--- src/rtl/mips_pkg.sv ---
// rtl/mips_pkg.sv - shared opcode/funct constants, fetch FSM states and jump-target helper
package mips_pkg;

  localparam logic [5:0] OP_RTYPE  = 6'd0;
  localparam logic [5:0] OP_J      = 6'd2;
  localparam logic [5:0] OP_LW     = 6'd35;
  localparam logic [5:0] OP_SW     = 6'd43;
  localparam logic [5:0] FUNCT_ADD = 6'd32;
  localparam logic [5:0] FUNCT_SUB = 6'd34;

  localparam logic [31:0] PC_STEP = 32'd4;

  typedef enum logic [1:0] {
    S_IDLE,
    S_FETCH,
    S_DISCARD
  } fetch_state_t;

  function automatic logic [31:0] jump_target(input logic [31:0] pc, input logic [31:0] instr);
    logic [31:0] npc;
    npc = pc + PC_STEP;
    return {npc[31:28], instr[25:0], 2'b00};
  endfunction

endpackage

--- src/rtl/fetch_unit_if.sv ---
// rtl/fetch_unit_if.sv - instruction memory handshake and decode-side instruction stream
interface fetch_unit_if;

  logic        imem_req;
  logic [31:0] imem_addr;
  logic        imem_ack;
  logic [31:0] imem_rdata;
  logic        instr_valid;
  logic        instr_ready;
  logic [31:0] instr;
  logic [31:0] instr_pc;
  logic [5:0]  op_code;
  logic [5:0]  funct;
  logic        jump;

  modport master (
    output imem_req, imem_addr, instr_valid, instr, instr_pc, op_code, funct,
    input  imem_ack, imem_rdata, instr_ready, jump
  );

  modport slave (
    input  imem_req, imem_addr, instr_valid, instr, instr_pc, op_code, funct,
    output imem_ack, imem_rdata, instr_ready, jump
  );

endinterface

--- src/rtl/fetch_buffer.sv ---
// rtl/fetch_buffer.sv - small synchronous FIFO of {pc, instr} with flush
module fetch_buffer #(
  parameter int DEPTH = 2
) (
  input  logic                     clk,
  input  logic                     rst,
  input  logic                     push,
  input  logic [31:0]              push_instr,
  input  logic [31:0]              push_pc,
  input  logic                     pop,
  input  logic                     flush,
  output logic [31:0]              head_instr,
  output logic [31:0]              head_pc,
  output logic [$clog2(DEPTH):0]   count
);

  localparam int AW = $clog2(DEPTH);
  localparam logic [AW-1:0] PTR_ONE = 1;
  localparam logic [AW:0]   CNT_ONE = 1;

  logic [31:0]   instr_mem [DEPTH];
  logic [31:0]   pc_mem    [DEPTH];
  logic [AW-1:0] wr_ptr;
  logic [AW-1:0] rd_ptr;

  // DEPTH is a power of two, so the pointers wrap naturally.
  always_ff @(posedge clk or posedge rst) begin
    if (rst) begin
      wr_ptr    <= '0;
      rd_ptr    <= '0;
      count     <= '0;
      instr_mem <= '{default: '0};
      pc_mem    <= '{default: '0};
    end else if (flush) begin
      wr_ptr <= '0;
      rd_ptr <= '0;
      count  <= '0;
    end else begin
      if (push) begin
        instr_mem[wr_ptr] <= push_instr;
        pc_mem[wr_ptr]    <= push_pc;
        wr_ptr            <= wr_ptr + PTR_ONE;
      end
      if (pop) begin
        rd_ptr <= rd_ptr + PTR_ONE;
      end
      if (push && !pop) begin
        count <= count + CNT_ONE;
      end else if (pop && !push) begin
        count <= count - CNT_ONE;
      end
    end
  end

  assign head_instr = instr_mem[rd_ptr];
  assign head_pc    = pc_mem[rd_ptr];

endmodule

--- src/rtl/fetch_unit.sv ---
// rtl/fetch_unit.sv - PC owner, imem request FSM and jump redirect in front of decode
module fetch_unit
  import mips_pkg::*;
#(
  parameter logic [31:0] RESET_PC  = 32'h0000_0000,
  parameter int          BUF_DEPTH = 2
) (
  input  logic         clk,
  input  logic         rst,
  fetch_unit_if.master bus
);

  localparam int CW = $clog2(BUF_DEPTH) + 1;

  fetch_state_t  state, state_nxt;
  logic [31:0]   fetch_pc;
  logic [31:0]   hold_addr;
  logic [CW-1:0] count;
  logic [31:0]   head_instr;
  logic [31:0]   head_pc;
  logic [31:0]   target;
  logic          valid;
  logic          pop;
  logic          take_jump;
  logic          push;
  logic          req;
  logic [31:0]   addr;

  assign valid     = (count != '0);
  assign pop       = valid && bus.instr_ready;
  assign take_jump = pop && bus.jump;
  assign target    = jump_target(head_pc, head_instr);

  always_ff @(posedge clk or posedge rst) begin
    if (rst) begin
      state <= S_IDLE;
    end else begin
      state <= state_nxt;
    end
  end

  always_comb begin
    state_nxt = state;
    req       = 1'b0;
    addr      = fetch_pc;
    push      = 1'b0;
    case (state)
      S_IDLE: state_nxt = S_FETCH;
      S_FETCH: begin
        req  = (count < CW'(BUF_DEPTH));
        // A jump kills the word returning this cycle; an unanswered request must be drained.
        push = req && bus.imem_ack && !take_jump;
        if (take_jump && req && !bus.imem_ack) begin
          state_nxt = S_DISCARD;
        end
      end
      S_DISCARD: begin
        req  = 1'b1;
        addr = hold_addr;
        if (bus.imem_ack) begin
          state_nxt = S_FETCH;
        end
      end
      default: state_nxt = S_IDLE;
    endcase
  end

  always_ff @(posedge clk or posedge rst) begin
    if (rst) begin
      fetch_pc  <= RESET_PC;
      hold_addr <= RESET_PC;
    end else begin
      if (take_jump) begin
        fetch_pc <= target;
      end else if (push) begin
        fetch_pc <= fetch_pc + PC_STEP;
      end
      if (state == S_FETCH && state_nxt == S_DISCARD) begin
        hold_addr <= fetch_pc;
      end
    end
  end

  fetch_buffer #(
    .DEPTH(BUF_DEPTH)
  ) u_buffer (
    .clk        (clk),
    .rst        (rst),
    .push       (push),
    .push_instr (bus.imem_rdata),
    .push_pc    (fetch_pc),
    .pop        (pop),
    .flush      (take_jump),
    .head_instr (head_instr),
    .head_pc    (head_pc),
    .count      (count)
  );

  assign bus.imem_req    = req;
  assign bus.imem_addr   = addr;
  assign bus.instr_valid = valid;
  assign bus.instr       = head_instr;
  assign bus.instr_pc    = head_pc;
  assign bus.op_code     = head_instr[31:26];
  assign bus.funct       = head_instr[5:0];

endmodule

--- src/flat_wrapper.sv ---
// flat-port wrapper written by rule: the top's interface ports become plain ports
module fetch_unit_flat import mips_pkg::*;
#(
  parameter logic [31:0] RESET_PC  = 32'h0000_0000,
  parameter int          BUF_DEPTH = 2
)
  (clk, rst, bus_imem_req, bus_imem_addr, bus_instr_valid, bus_instr, bus_instr_pc, bus_op_code, bus_funct, bus_imem_ack, bus_imem_rdata, bus_instr_ready, bus_jump);
  fetch_unit_if bus_i ();
  input  logic clk;
  input  logic rst;
  output wire logic [$bits(bus_i.imem_req)-1:0] bus_imem_req;
  output wire logic [$bits(bus_i.imem_addr)-1:0] bus_imem_addr;
  output wire logic [$bits(bus_i.instr_valid)-1:0] bus_instr_valid;
  output wire logic [$bits(bus_i.instr)-1:0] bus_instr;
  output wire logic [$bits(bus_i.instr_pc)-1:0] bus_instr_pc;
  output wire logic [$bits(bus_i.op_code)-1:0] bus_op_code;
  output wire logic [$bits(bus_i.funct)-1:0] bus_funct;
  input wire logic [$bits(bus_i.imem_ack)-1:0] bus_imem_ack;
  input wire logic [$bits(bus_i.imem_rdata)-1:0] bus_imem_rdata;
  input wire logic [$bits(bus_i.instr_ready)-1:0] bus_instr_ready;
  input wire logic [$bits(bus_i.jump)-1:0] bus_jump;
  assign bus_imem_req = bus_i.imem_req;
  assign bus_imem_addr = bus_i.imem_addr;
  assign bus_instr_valid = bus_i.instr_valid;
  assign bus_instr = bus_i.instr;
  assign bus_instr_pc = bus_i.instr_pc;
  assign bus_op_code = bus_i.op_code;
  assign bus_funct = bus_i.funct;
  assign bus_i.imem_ack = bus_imem_ack;
  assign bus_i.imem_rdata = bus_imem_rdata;
  assign bus_i.instr_ready = bus_instr_ready;
  assign bus_i.jump = bus_jump;
  fetch_unit #(.RESET_PC(RESET_PC), .BUF_DEPTH(BUF_DEPTH)) u_core (.clk(clk), .rst(rst), .bus(bus_i));
endmodule
--- config.mk ---
export PLATFORM = ihp-sg13g2
export DESIGN_NAME = fetch_unit_flat
export DESIGN_NICKNAME = d
export VERILOG_FILES = /design/src/rtl/mips_pkg.sv /design/src/rtl/fetch_unit_if.sv /design/src/rtl/fetch_buffer.sv /design/src/rtl/fetch_unit.sv /design/src/flat_wrapper.sv
export SDC_FILE = /design/constraint.sdc
export NUM_CORES = 1
export LEC_CHECK = 0
export ABC_AREA = 1
export ABC_CLOCK_PERIOD_IN_PS = 5500
export BUFFER_PORTS_ARGS = -buffer_cell sg13g2_buf_4
export CORE_MARGIN = 24
export CORE_UTILIZATION = 58
export CTS_BUF_LIST = sg13g2_buf_8
export CTS_CLUSTER_DIAMETER = 200
export DETAILED_ROUTE_END_ITERATION = 12
export PLACE_DENSITY_LB_ADDON = 0.1
export SLEW_MARGIN = 10
export SYNTH_ARGS = -nofsm -noshare
export SYNTH_HDL_FRONTEND = slang
export SYNTH_SLANG_ARGS = --single-unit
--- constraint.sdc ---
create_clock -name clk -period 5.5 [get_ports clk]
set_clock_uncertainty 0.05 [all_clocks]
set_input_delay 0.825 -clock clk [delete_from_list [all_inputs] [get_ports clk]]
set_output_delay 0.825 -clock clk [all_outputs]
set_load 0.02 [all_outputs]
--- ihp-sg13g2_excerpts/config.mk ---
# Excerpt of ihp-sg13g2/config.mk
# A value set with ?= is a default, which the design's own settings replace.
export DONT_USE_CELLS += \
sg13g2_lgcp_1 \
sg13g2_sighold \
sg13g2_slgcp_1 \
sg13g2_dfrbp_2
export IO_PLACER_V ?= Metal2
export IO_PLACER_H ?= Metal3
export CORE_MARGIN ?= 17.5
export PLACE_DENSITY ?= 0.65
export MIN_ROUTING_LAYER    ?= Metal2
export MAX_ROUTING_LAYER    ?= Metal5
--- ihp-sg13g2_excerpts/tech.lef ---
# Excerpt of ihp-sg13g2/lef/sg13g2_tech.lef
LAYER Metal2
  TYPE ROUTING ;
  DIRECTION VERTICAL ;
  PITCH 0.48 ;
  WIDTH 0.20 ;
END Metal2
LAYER Metal3
  TYPE ROUTING ;
  DIRECTION HORIZONTAL ;
  PITCH 0.42 ;
  WIDTH 0.20 ;
END Metal3
LAYER Metal4
  TYPE ROUTING ;
  DIRECTION VERTICAL ;
  PITCH 0.48 ;
  WIDTH 0.20 ;
END Metal4
LAYER Metal5
  TYPE ROUTING ;
  DIRECTION HORIZONTAL ;
  PITCH 0.42 ;
  WIDTH 0.20 ;
END Metal5
# Excerpt of ihp-sg13g2/lef/sg13g2_stdcell.lef
SITE CoreSite
  CLASS CORE ;
  SIZE 0.48 BY 3.78 ;
END CoreSite
--- ihp-sg13g2_excerpts/setRC.tcl ---
# Excerpt of ihp-sg13g2/setRC.tcl
# Resistance in kohm and capacitance in pF, per um of wire. Final timing uses extracted values instead.
set_layer_rc -layer Metal2 -resistance 2.53519E-03 -capacitance 1.69121E-04
set_layer_rc -layer Metal3 -resistance 1.54329E-03 -capacitance 1.82832E-04
set_layer_rc -layer Metal4 -resistance 6.31424E-04 -capacitance 1.66454E-04
set_layer_rc -layer Metal5 -resistance 6.84051E-04 -capacitance 8.57431E-05
set_wire_rc -signal -resistance 2.07259E-03 -capacitance 1.73072E-04
set_wire_rc -clock -resistance 2.48603E-03 -capacitance 1.44812E-04
--- ihp-sg13g2_excerpts/cells.lib ---
/* Excerpt of the cell library that the flow read, with its values unchanged. Cells: for some kinds
   of gate, the type with the most total area after synthesis of the first run. It also covers part
   of the worst setup path after layout of the first run. Delay tables are given for some arcs of
   that path. Of an arc's conditions, only those that set its delay on the path are kept. The other
   tables are samples, cut to their first index points. Other cells, attributes and tables are
   omitted. */
/* ihp-sg13g2/lib/sg13g2_stdcell_typ_1p20V_25C.lib */
library (sg13g2_stdcell_typ_1p20V_25C) {
  delay_model : table_lookup;
  capacitive_load_unit (1,pf);
  leakage_power_unit : "1pW";
  time_unit : "1ns";
  voltage_unit : "1V";
  input_threshold_pct_fall : 50;
  input_threshold_pct_rise : 50;
  nom_temperature : 25;
  nom_voltage : 1.2;
  output_threshold_pct_fall : 50;
  output_threshold_pct_rise : 50;
  slew_lower_threshold_pct_fall : 20;
  slew_lower_threshold_pct_rise : 20;
  slew_upper_threshold_pct_fall : 80;
  slew_upper_threshold_pct_rise : 80;
  operating_conditions (sg13g2_stdcell_typ_1p20V_25C) {
    process : 1;
    temperature : 25;
    voltage : 1.2;
  }
  lu_table_template (TIMING_DELAY_7x7ds1) {
    variable_1 : input_net_transition;
    variable_2 : total_output_net_capacitance;
  }
  power_lut_template (passive_POWER_7x1ds1) {
    variable_1 : input_transition_time;
  }
  cell (sg13g2_a22oi_1) {
    area : 10.8486;
    pin (Y) {
      direction : "output";
      function : "!((A1*A2)+(B1*B2))";
      max_capacitance : 0.3;
      timing () {
        related_pin : "B2";
        timing_sense : negative_unate;
        timing_type : combinational;
        when : "(A1 * !A2)";
        cell_rise (TIMING_DELAY_7x7ds1) {
          index_1 ("0.0186, 0.0966, 0.174, 0.3294, 0.6408, 1.263, 2.5074");
          index_2 ("0.001, 0.0234, 0.039, 0.0648, 0.108, 0.18, 0.3");
          values ( \
            "0.0488768, 0.181292, 0.271338, 0.41983, 0.66821, 1.08206, 1.77091", \
            "0.0767183, 0.216653, 0.307048, 0.455959, 0.704842, 1.11851, 1.80894", \
            "0.0944001, 0.250369, 0.341671, 0.49049, 0.739276, 1.15394, 1.84245", \
            "0.118289, 0.310258, 0.410019, 0.563008, 0.81227, 1.22599, 1.91567", \
            "0.150558, 0.4019, 0.523683, 0.69707, 0.958837, 1.37604, 2.06512", \
            "0.191179, 0.527392, 0.684325, 0.902302, 1.20882, 1.66016, 2.35871", \
            "0.240286, 0.68933, 0.902984, 1.18863, 1.58235, 2.12844, 2.91052" \
          );
        }
      }
    }
    pin (A1) {
      direction : "input";
      capacitance : 0.00310361;
    }
    pin (A2) {
      direction : "input";
      capacitance : 0.00309569;
    }
    pin (B1) {
      direction : "input";
      capacitance : 0.00303787;
    }
    pin (B2) {
      direction : "input";
      capacitance : 0.00301539;
    }
  }
  cell (sg13g2_dfrbpq_1) {
    area : 48.9888;
    cell_leakage_power : 510.516;
    pin (Q) {
      direction : "output";
      function : "IQ";
      max_capacitance : 0.3;
    }
    pin (CLK) {
      direction : "input";
      capacitance : 0.00276968;
      internal_power () {
        rise_power (passive_POWER_7x1ds1) {
          index_1 ("0.0186, 0.0966, 0.174");
          values ( \
            "0.0110468, 0.0106605, 0.0106869" \
          );
        }
      }
    }
    pin (D) {
      direction : "input";
      capacitance : 0.00141962;
    }
    pin (RESET_B) {
      direction : "input";
      capacitance : 0.00508666;
    }
    ff (IQ,IQN) {
      clear : "RESET_B'";
      clocked_on : "CLK";
      next_state : "D";
    }
  }
  cell (sg13g2_inv_1) {
    area : 5.4432;
    pin (Y) {
      direction : "output";
      function : "!(A)";
      max_capacitance : 0.3;
      timing () {
        related_pin : "A";
        timing_sense : negative_unate;
        timing_type : combinational;
        cell_fall (TIMING_DELAY_7x7ds1) {
          index_1 ("0.0186, 0.0966, 0.174, 0.3294, 0.6408, 1.263, 2.5074");
          index_2 ("0.001, 0.0234, 0.039, 0.0648, 0.108, 0.18, 0.3");
          values ( \
            "0.0198838, 0.0721482, 0.106608, 0.163526, 0.258838, 0.417664, 0.68239", \
            "0.0396842, 0.11785, 0.155482, 0.21366, 0.309006, 0.467732, 0.732414", \
            "0.0504068, 0.151895, 0.196172, 0.259858, 0.357974, 0.517016, 0.781368", \
            "0.0639681, 0.20284, 0.259958, 0.33725, 0.447722, 0.613551, 0.87889", \
            "0.0825663, 0.278092, 0.355484, 0.457674, 0.59548, 0.788178, 1.07181", \
            "0.10692, 0.382434, 0.493138, 0.633677, 0.820791, 1.06594, 1.40599", \
            "0.138582, 0.518518, 0.678865, 0.883179, 1.1421, 1.4823, 1.92415" \
          );
        }
      }
    }
    pin (A) {
      direction : "input";
      capacitance : 0.00286745;
    }
  }
  cell (sg13g2_nand2_1) {
    area : 7.2576;
    cell_leakage_power : 81.2456;
    pin (Y) {
      direction : "output";
      function : "!(A*B)";
      max_capacitance : 0.3;
    }
    pin (A) {
      direction : "input";
      capacitance : 0.00288593;
    }
    pin (B) {
      direction : "input";
      capacitance : 0.00297812;
    }
  }
  cell (sg13g2_o21ai_1) {
    area : 9.072;
    cell_leakage_power : 126.64;
    pin (Y) {
      direction : "output";
      function : "!((A1+A2)*B1)";
      max_capacitance : 0.3;
    }
    pin (A1) {
      direction : "input";
      capacitance : 0.00337155;
    }
    pin (A2) {
      direction : "input";
      capacitance : 0.0033406;
    }
    pin (B1) {
      direction : "input";
      capacitance : 0.00320963;
    }
  }
}
# Cells and area after synthesis of the first run, for the excerpt's cell types

Instances and area:

| library cell     | number | area (um2) |
|---|---|---|
| dfrbpq_1         | 190    | 9307.9 |
| nand2_1          | 235    | 1705.5 |
| o21ai_1          | 173    | 1569.5 |
| inv_1            | 83     | 451.8 |
| a22oi_1          | 11     | 119.3 |
| other types (20) | 311    | 3215.1 |
| all cells        | 1003   | 16369.1 |

# Worst setup path after layout of the first run, arc by arc

Extracted parasitics: loads include the wires, and delays are computed at the effective capacitance, not at the whole load.

Path type: register to register
Clock arrival at the launching flip-flop: 0.3071 ns

Arcs:

| library cell | arc    | transitions | wire delay to the input (ns) | input slew (ns) | fanout | load (pF) | cell delay (ns) |
|---|---|---|---|---|---|---|---|
| dfrbpq_1     | CLK->Q | rise->rise  | 0.0000                       | 0.0295          | 3      | 0.0147    | 0.2015 |
| nand2_2      | B->Y   | rise->fall  | 0.0001                       | 0.0681          | 4      | 0.0192    | 0.0913 |
| nor3_2       | C->Y   | fall->rise  | 0.0003                       | 0.0709          | 5      | 0.0235    | 0.1656 |
| nand4_1      | A->Y   | rise->fall  | 0.0004                       | 0.1795          | 4      | 0.0220    | 0.2922 |
| nor3_2       | C->Y   | fall->rise  | 0.0002                       | 0.2804          | 5      | 0.0214    | 0.2116 |
| nand4_1      | A->Y   | rise->fall  | 0.0003                       | 0.1945          | 4      | 0.0181    | 0.2617 |
| nor3_2       | C->Y   | fall->rise  | 0.0002                       | 0.2426          | 2      | 0.0108    | 0.1454 |
| nand4_1      | A->Y   | rise->fall  | 0.0001                       | 0.1296          | 4      | 0.0180    | 0.2369 |
| nor3_2       | C->Y   | fall->rise  | 0.0001                       | 0.2314          | 4      | 0.0155    | 0.1682 |
| nand4_1      | A->Y   | rise->fall  | 0.0001                       | 0.1531          | 4      | 0.0170    | 0.2378 |
| nor3_2       | C->Y   | fall->rise  | 0.0001                       | 0.2252          | 3      | 0.0143    | 0.1606 |
| inv_1        | A->Y   | rise->fall  | 0.0000                       | 0.1456          | 2      | 0.0066    | 0.0696 |
| nand2_1      | A->Y   | fall->rise  | 0.0000                       | 0.0476          | 1      | 0.0055    | 0.0452 |
| nand3_1      | A->Y   | rise->fall  | 0.0000                       | 0.0454          | 1      | 0.0051    | 0.0785 |
| a22oi_1      | B2->Y  | fall->rise  | 0.0000                       | 0.0685          | 1      | 0.0025    | 0.0757 |

Arrival time: 2.7511 ns
Required time: 5.6275 ns
Setup slack: 2.8764 ns

==> out/metrics.csv, run 1 <==
metric,value,unit
synth_common_cells,"nand2_1 (235), dfrbpq_1 (190), o21ai_1 (173)",
gr-usage-all-layers,9.59,%
grt_overflow_total,0,
cp_max_fo,5,
die_height,216,um
cts_tree,done,
clockBufferDepth,3,
cts_hold_buf,0,
max-slew-margin-rel,82.5,%
wl_metal2,16900,um
post_cts_resized,0,
start_util,60.1,%
period_share,47.7,%
violations,fanout limit,
avgSynthCellArea,16.3,um2
synth_most_common_cell,nand2_1,
core.rowCount,43,
htreeDepth,5,
clkSinkCount,190,
path_common_cell,nor3_2,
netlist_top_cells_area,"dfrbpq_1 (57%), nand2_1 (10%), o21ai_1 (9.6%), mux2_1 (6.4%), buf_1 (3.4%)",
rsz0062_at_grt,no,
drtPass1Iterations,4,
cp.arrival,2.75,ns
root_buffer,buf_8,
grt_pass1_wl,50900,um
sw_frac_of_total,28.5,%
period_needed,2.62,ns
syn-cell-area,0.0164,mm2
port_buffers,142,
hold_path.class,flop to flop,
p_switching,1.65,mW
drtIter0Drc,373,
p_int,4.14,mW
grt_max_degree,17,
yosysUniqueCellTypes,25,
gp_congestion,0.524,
drt-total-wl,33400,um
place_ws,2.89,ns
dpl.hpwl,26200,um
cpPeakStageDelay,0.29,ns
path_buf_inv,1,
worstMarginPinSlew,0.439,ns
drc,0,
crit_family,simple AND/OR/NAND/NOR gates,
cp-end-kind,flop,
powerDensity,292,mW/mm2
numCtsBuffers,49,
required,5.63,ns
cpMaxStageDelayCell,nand4_1,
core_area,0.0272,mm2
maxCapViolCount,0,
setup_ws,2.88,ns
antenna_found_initial,0,
synth_top_area_share,56.9,%
final_nets,1265,
taps,0,
vias,7444,
start_kind,flop,
finalSetupTns,0,ns
wl_metal4,599,um
fanout_violations,1,
combPwrFrac,32.9,%
synth_warnings,1,
routed_via_density,6.06,
ioPinCount,147,
die_area,0.0467,mm2
status,"finished, violations left",
drv_slew,0,
wl_metal3,15900,um
wl_per_cell,27.2,um
seq_area_frac_synth,56.9,%
synthToLayoutAreaGrowth,21.1,%
synthFlopType,dfrbpq_1,
synth-seq-cells,190,
ant_nets,0,
layout-drive-gt1-share,16.4,%
crit_type,flop to flop,
dieWidth,216,um
clockPowerShare,17.9,%
timing.fmax,381,MHz
grt_pass1_vias,7644,
synth_cells,1003,
sequentialPowerShare,49.2,%
power_leakage,597,nW
post-cts-setup-buffers,0,
postLayoutCoreUtil,72.8,%
clk_pin_slew,0.03,ns
ir_drop,4890,uV
worstPathCellList,"nand2_2, nor3_2, nand4_1, nor3_2, nand4_1, nor3_2, nand4_1, nor3_2, nand4_1, nor3_2, inv_1, nand2_1, nand3_1, a22oi_1",
setup_viol,0,
hold_viol_final,0,
yosysTopAreaCell,dfrbpq_1,
clock_latency,0.31,ns
insertedDiodeCount,0,
-- cell usage in the layout (no fill, tap or decap), types with 5 or more instances in the layout --
master / instances
nand2_1: 235
dfrbpq_1: 190
o21ai_1: 173
buf_4: 142
buf_1: 107
inv_1: 85
mux2_1: 58
nor2_1: 50
buf_8: 49
nand3_1: 43
a21oi_1: 37
a22oi_1: 11
nand2b_1: 7
nand4_1: 7
nor3_2: 5
xnor2_1: 5
-- routing by layer --
layer	GRT usage (%)	part of all wire, %	vias up
Metal3	16.4	48	107
Metal1	-	-	3886
Metal4	0.182	1.8	0
Metal2	22.4	51	3451
Metal5	0	0	-
-- worst min-delay path, stage by stage, from the launching register on --
cell,delay [ns]
dfrbpq_1,0.17
nand2_1,0.04
o21ai_1,0.04
-- power groups by stage --
stage          Clock, mW  Combinational (mW)  Sequential (mW)
5_1_grt             1.10                2.09             2.89
2_1_floorplan          0                1.14             2.81
3_5_place_dp           0                1.92             2.86
4_1_cts             1.04                1.93             2.85
3_3_place_gp           0                1.89             2.85
6_report            1.04                1.90             2.85
-- state kept, by name, indices dropped and copies added, names as in the netlist --
name / cells
u_core.state: 2
u_core.u_buffer.wr_ptr: 1
u_core.u_buffer.pc_mem: 60
u_core.u_buffer.instr_mem: 64
u_core.fetch_pc: 30
u_core.hold_addr: 30
u_core.u_buffer.rd_ptr: 1
u_core.u_buffer.count: 2
-- per-stage QoR --
stage / std cells / cell area [um2] / hold WS (ns) / power, mW
2_1_floorplan: 1006 / 16400 / 0.216 / 3.96
3_3_place_gp: 1177 / 18700 / 0.227 / 4.74
3_5_place_dp: 1177 / 18700 / 0.229 / 4.78
4_1_cts: 1228 / 19800 / 0.238 / 5.83
5_1_grt: 1228 / 19800 / 0.249 / 6.09
6_report: 1228 / 19800 / 0.236 / 5.79
-- final cells by class --
type                    count  area, um2
clock buffers              49       1160
clock inverters             2       10.9
fillers                  1263       7410
inverters                  87        481
multi-input cells         647       6000
flip-flops and latches    190       9310
tie cells                   4       29.0
repair buffers            249       2840
-- cell families (layout without fill, tap and decap cells) --
family          Yosys count  in the layout  synth area share, %
compound gates          222            222                 12.4
xor+xnor                  5              5                0.443
buf+inv                 165            387                 6.44
flops                   190            190                 56.9
mux                      58             58                 6.43
other cells               1              4               0.0443
simple gates            362            362                 17.3
-- path summary, 6_finish.rpt --
| kind | depth (start not counted) | from | slack, ns | end |
|---|---|---|---|---|
| setup / recovery | 14 | u_core.fetch_pc[3] | 2.88 | u_core.fetch_pc[30] |
| hold / removal | 2 | u_core.u_buffer.instr_mem[49] | 0.24 | u_core.u_buffer.instr_mem[49] |
| setup reg to reg | 14 | u_core.fetch_pc[3] | 2.88 | u_core.fetch_pc[30] |
| hold reg to reg | 2 | u_core.u_buffer.instr_mem[49] | 0.24 | u_core.u_buffer.instr_mem[49] |
| max in group asynchronous | 7 | rst | 3.27 | u_core.hold_addr[29] |
| min in group asynchronous | 2 | rst | 0.76 | u_core.u_buffer.instr_mem[35] |
(Power assumes the default switching activity.)
==> inputs of run 2 (changes only) <==
--- a/config.mk
+++ b/config.mk
@@ -6,7 +6,7 @@
 export NUM_CORES = 1
 export LEC_CHECK = 0
 export ABC_AREA = 1
-export ABC_CLOCK_PERIOD_IN_PS = 5500
+export ABC_CLOCK_PERIOD_IN_PS = 2710
 export BUFFER_PORTS_ARGS = -buffer_cell sg13g2_buf_4
 export CORE_MARGIN = 24
 export CORE_UTILIZATION = 58
==> constraint.sdc (replaced) <==
create_clock -name clk -period 2.71 [get_ports clk]
set_clock_uncertainty 0.05 [all_clocks]
set_input_delay 0.4065 -clock clk [delete_from_list [all_inputs] [get_ports clk]]
set_output_delay 0.4065 -clock clk [all_outputs]
set_load 0.02 [all_outputs]
==> out/metrics.csv, run 2 (synthesis gave the netlist of run 1 again) <==
metric,value,unit
violations,fanout limit,
cts_tree,done,
drc,0,
final_cell_mix,"nand2_1 (235), dfrbpq_1 (190), o21ai_1 (173)",
grt_pass1_wl,49800,um
post_cts_resized,0,
period_share,89.6,%
fanout_violations,1,
reg2reg_depth,15,
setup_viol,0,
rsz0062_at_grt,no,
root_buffer,buf_8,
taps,0,
drt-total-wl,32000,um
holdPathStages,2,
wl_per_cell,25.7,um
synthToLayoutAreaGrowth,22.0,%
grt_pass1_vias,7538,
clkSinkCount,190,
mostFrequentLayoutCell,nand2_1,
drv_slew,0,
cp.arrival,2.56,ns
p_switching,3.30,mW
powerDensity,588,mW/mm2
status,"finished, violations left",
p_int,8.44,mW
start_util,60.1,%
rrSetupSlack,0.28,ns
place_ws,0.271,ns
vias,7249,
layout-drive-gt1-share,17.0,%
timing.fmax,412,MHz
maxCapViolCount,0,
antenna_found_initial,0,
finalSetupTns,0,ns
timing.rr.end,u_core.fetch_pc[30],
setup_ws,0.282,ns
clock_latency,0.31,ns
hold_path.class,input pin to flop,
grt_overflow_total,0,
cp-end-kind,flop,
ioPinCount,147,
clk_pin_slew,0.03,ns
core_area,0.0272,mm2
numCtsBuffers,49,
max-slew-margin-rel,87.7,%
hp-start,bus_imem_ack,
dpl.hpwl,25400,um
fillers,1227,
clockBufferDepth,3,
sw_frac_of_total,28.1,%
regMostFlops,u_core.u_buffer.instr_mem,
whs_endpoint,u_core.state[1],
sequentialPowerShare,49.2,%
gp_congestion,0.512,
core.rowCount,43,
drtIter0Drc,309,
cp_max_fo,5,
grt_max_degree,17,
port_buffers,142,
dieWidth,216,um
routed_via_density,5.83,
hold_viol_final,0,
combPwrFrac,33.0,%
rr_startpoint,u_core.fetch_pc[3],
start_kind,flop,
insertedDiodeCount,0,
period_needed,2.43,ns
worstMarginPinSlew,0.310,ns
final_nets,1281,
crit_type,flop to flop,
ant_nets,0,
ir_drop,26600,uV
required,2.84,ns
power,11.7,mW
largest_reg_flops,64,
die_height,216,um
top_regs,"u_core.u_buffer.instr_mem x64, u_core.u_buffer.pc_mem x60",
clockPowerShare,17.7,%
die_area,0.0467,mm2
drtPass1Iterations,4,
gr-usage-all-layers,9.33,%
htreeDepth,5,
power_leakage,599,nW
[run 2: power groups by stage]
stage	Clock, mW	Combinational (mW)	Sequential (mW)
after floorplan	0	2.31	5.69
after global placement	0	3.86	5.79
after detailed placement	0	3.92	5.81
after CTS	2.10	3.94	5.78
after global routing	2.22	4.27	5.87
final	2.08	3.88	5.78
[run 2: critical path: stages (launching register included)]
cell	delay, ns
dfrbpq_1	0.20
nand2_2	0.09
nor3_2	0.17
nand4_1	0.17
buf_2	0.12
nor3_2	0.09
nand4_1	0.20
nor3_2	0.13
nand4_1	0.26
nor3_2	0.18
nand4_1	0.24
nor3_2	0.16
inv_1	0.07
nand2_1	0.04
nand3_1	0.07
a22oi_1	0.07
[run 2: layer usage]
| layer | vias up | track usage (%) | wire length (um) |
|---|---|---|---|
| Metal3 | 78 | 15.6 | 14900 |
| Metal5 | - | 0 | 33 |
| Metal2 | 3246 | 22.4 | 16500 |
| Metal1 | 3923 | - | - |
| Metal4 | 2 | 0 | 590 |
[run 2: repair_timing]
item,CTS,global route
setup buffers,0,3
endpoints found under the setup margin,0,3
hold buffers,0,0
hold endpoints to repair,0,0
[run 2: worst max-delay path by stage]
stage / start / to / slack [ns] / cells after the start
after floorplan: rst / u_core.fetch_pc[10] / 0.41 / 1
after global placement: u_core.fetch_pc[3] / u_core.fetch_pc[31] / 0.39 / 14
after detailed placement: u_core.fetch_pc[3] / u_core.fetch_pc[31] / 0.27 / 14
after CTS: u_core.fetch_pc[3] / u_core.fetch_pc[30] / 0.27 / 14
after global routing: u_core.fetch_pc[3] / u_core.fetch_pc[30] / 0.08 / 15
final: u_core.fetch_pc[3] / u_core.fetch_pc[30] / 0.28 / 15
[run 2: per-stage QoR]
stage                     hold slack (ns)  cells  utilization [%]  area [um2]
after global placement              0.227   1190             69.0       18800
after detailed placement            0.230   1190             69.0       18800
after floorplan                     0.216   1006                -       16400
final                               0.225   1244             73.4       20000
after CTS                           0.203   1241             73.3       20000
after global routing                0.191   1244             73.4       20000
[run 2: area by class of cell]
type / count / area (um2) / area share, %
multi-input cells: 647 / 6000 / 30.0
clock buffers: 49 / 1160 / 5.79
clock inverters: 2 / 10.9 / 0.0545
inverters: 87 / 483 / 2.42
tie cells: 4 / 29.0 / 0.145
flip-flops and latches: 190 / 9310 / 46.6
repair buffers: 265 / 2990 / 15.0
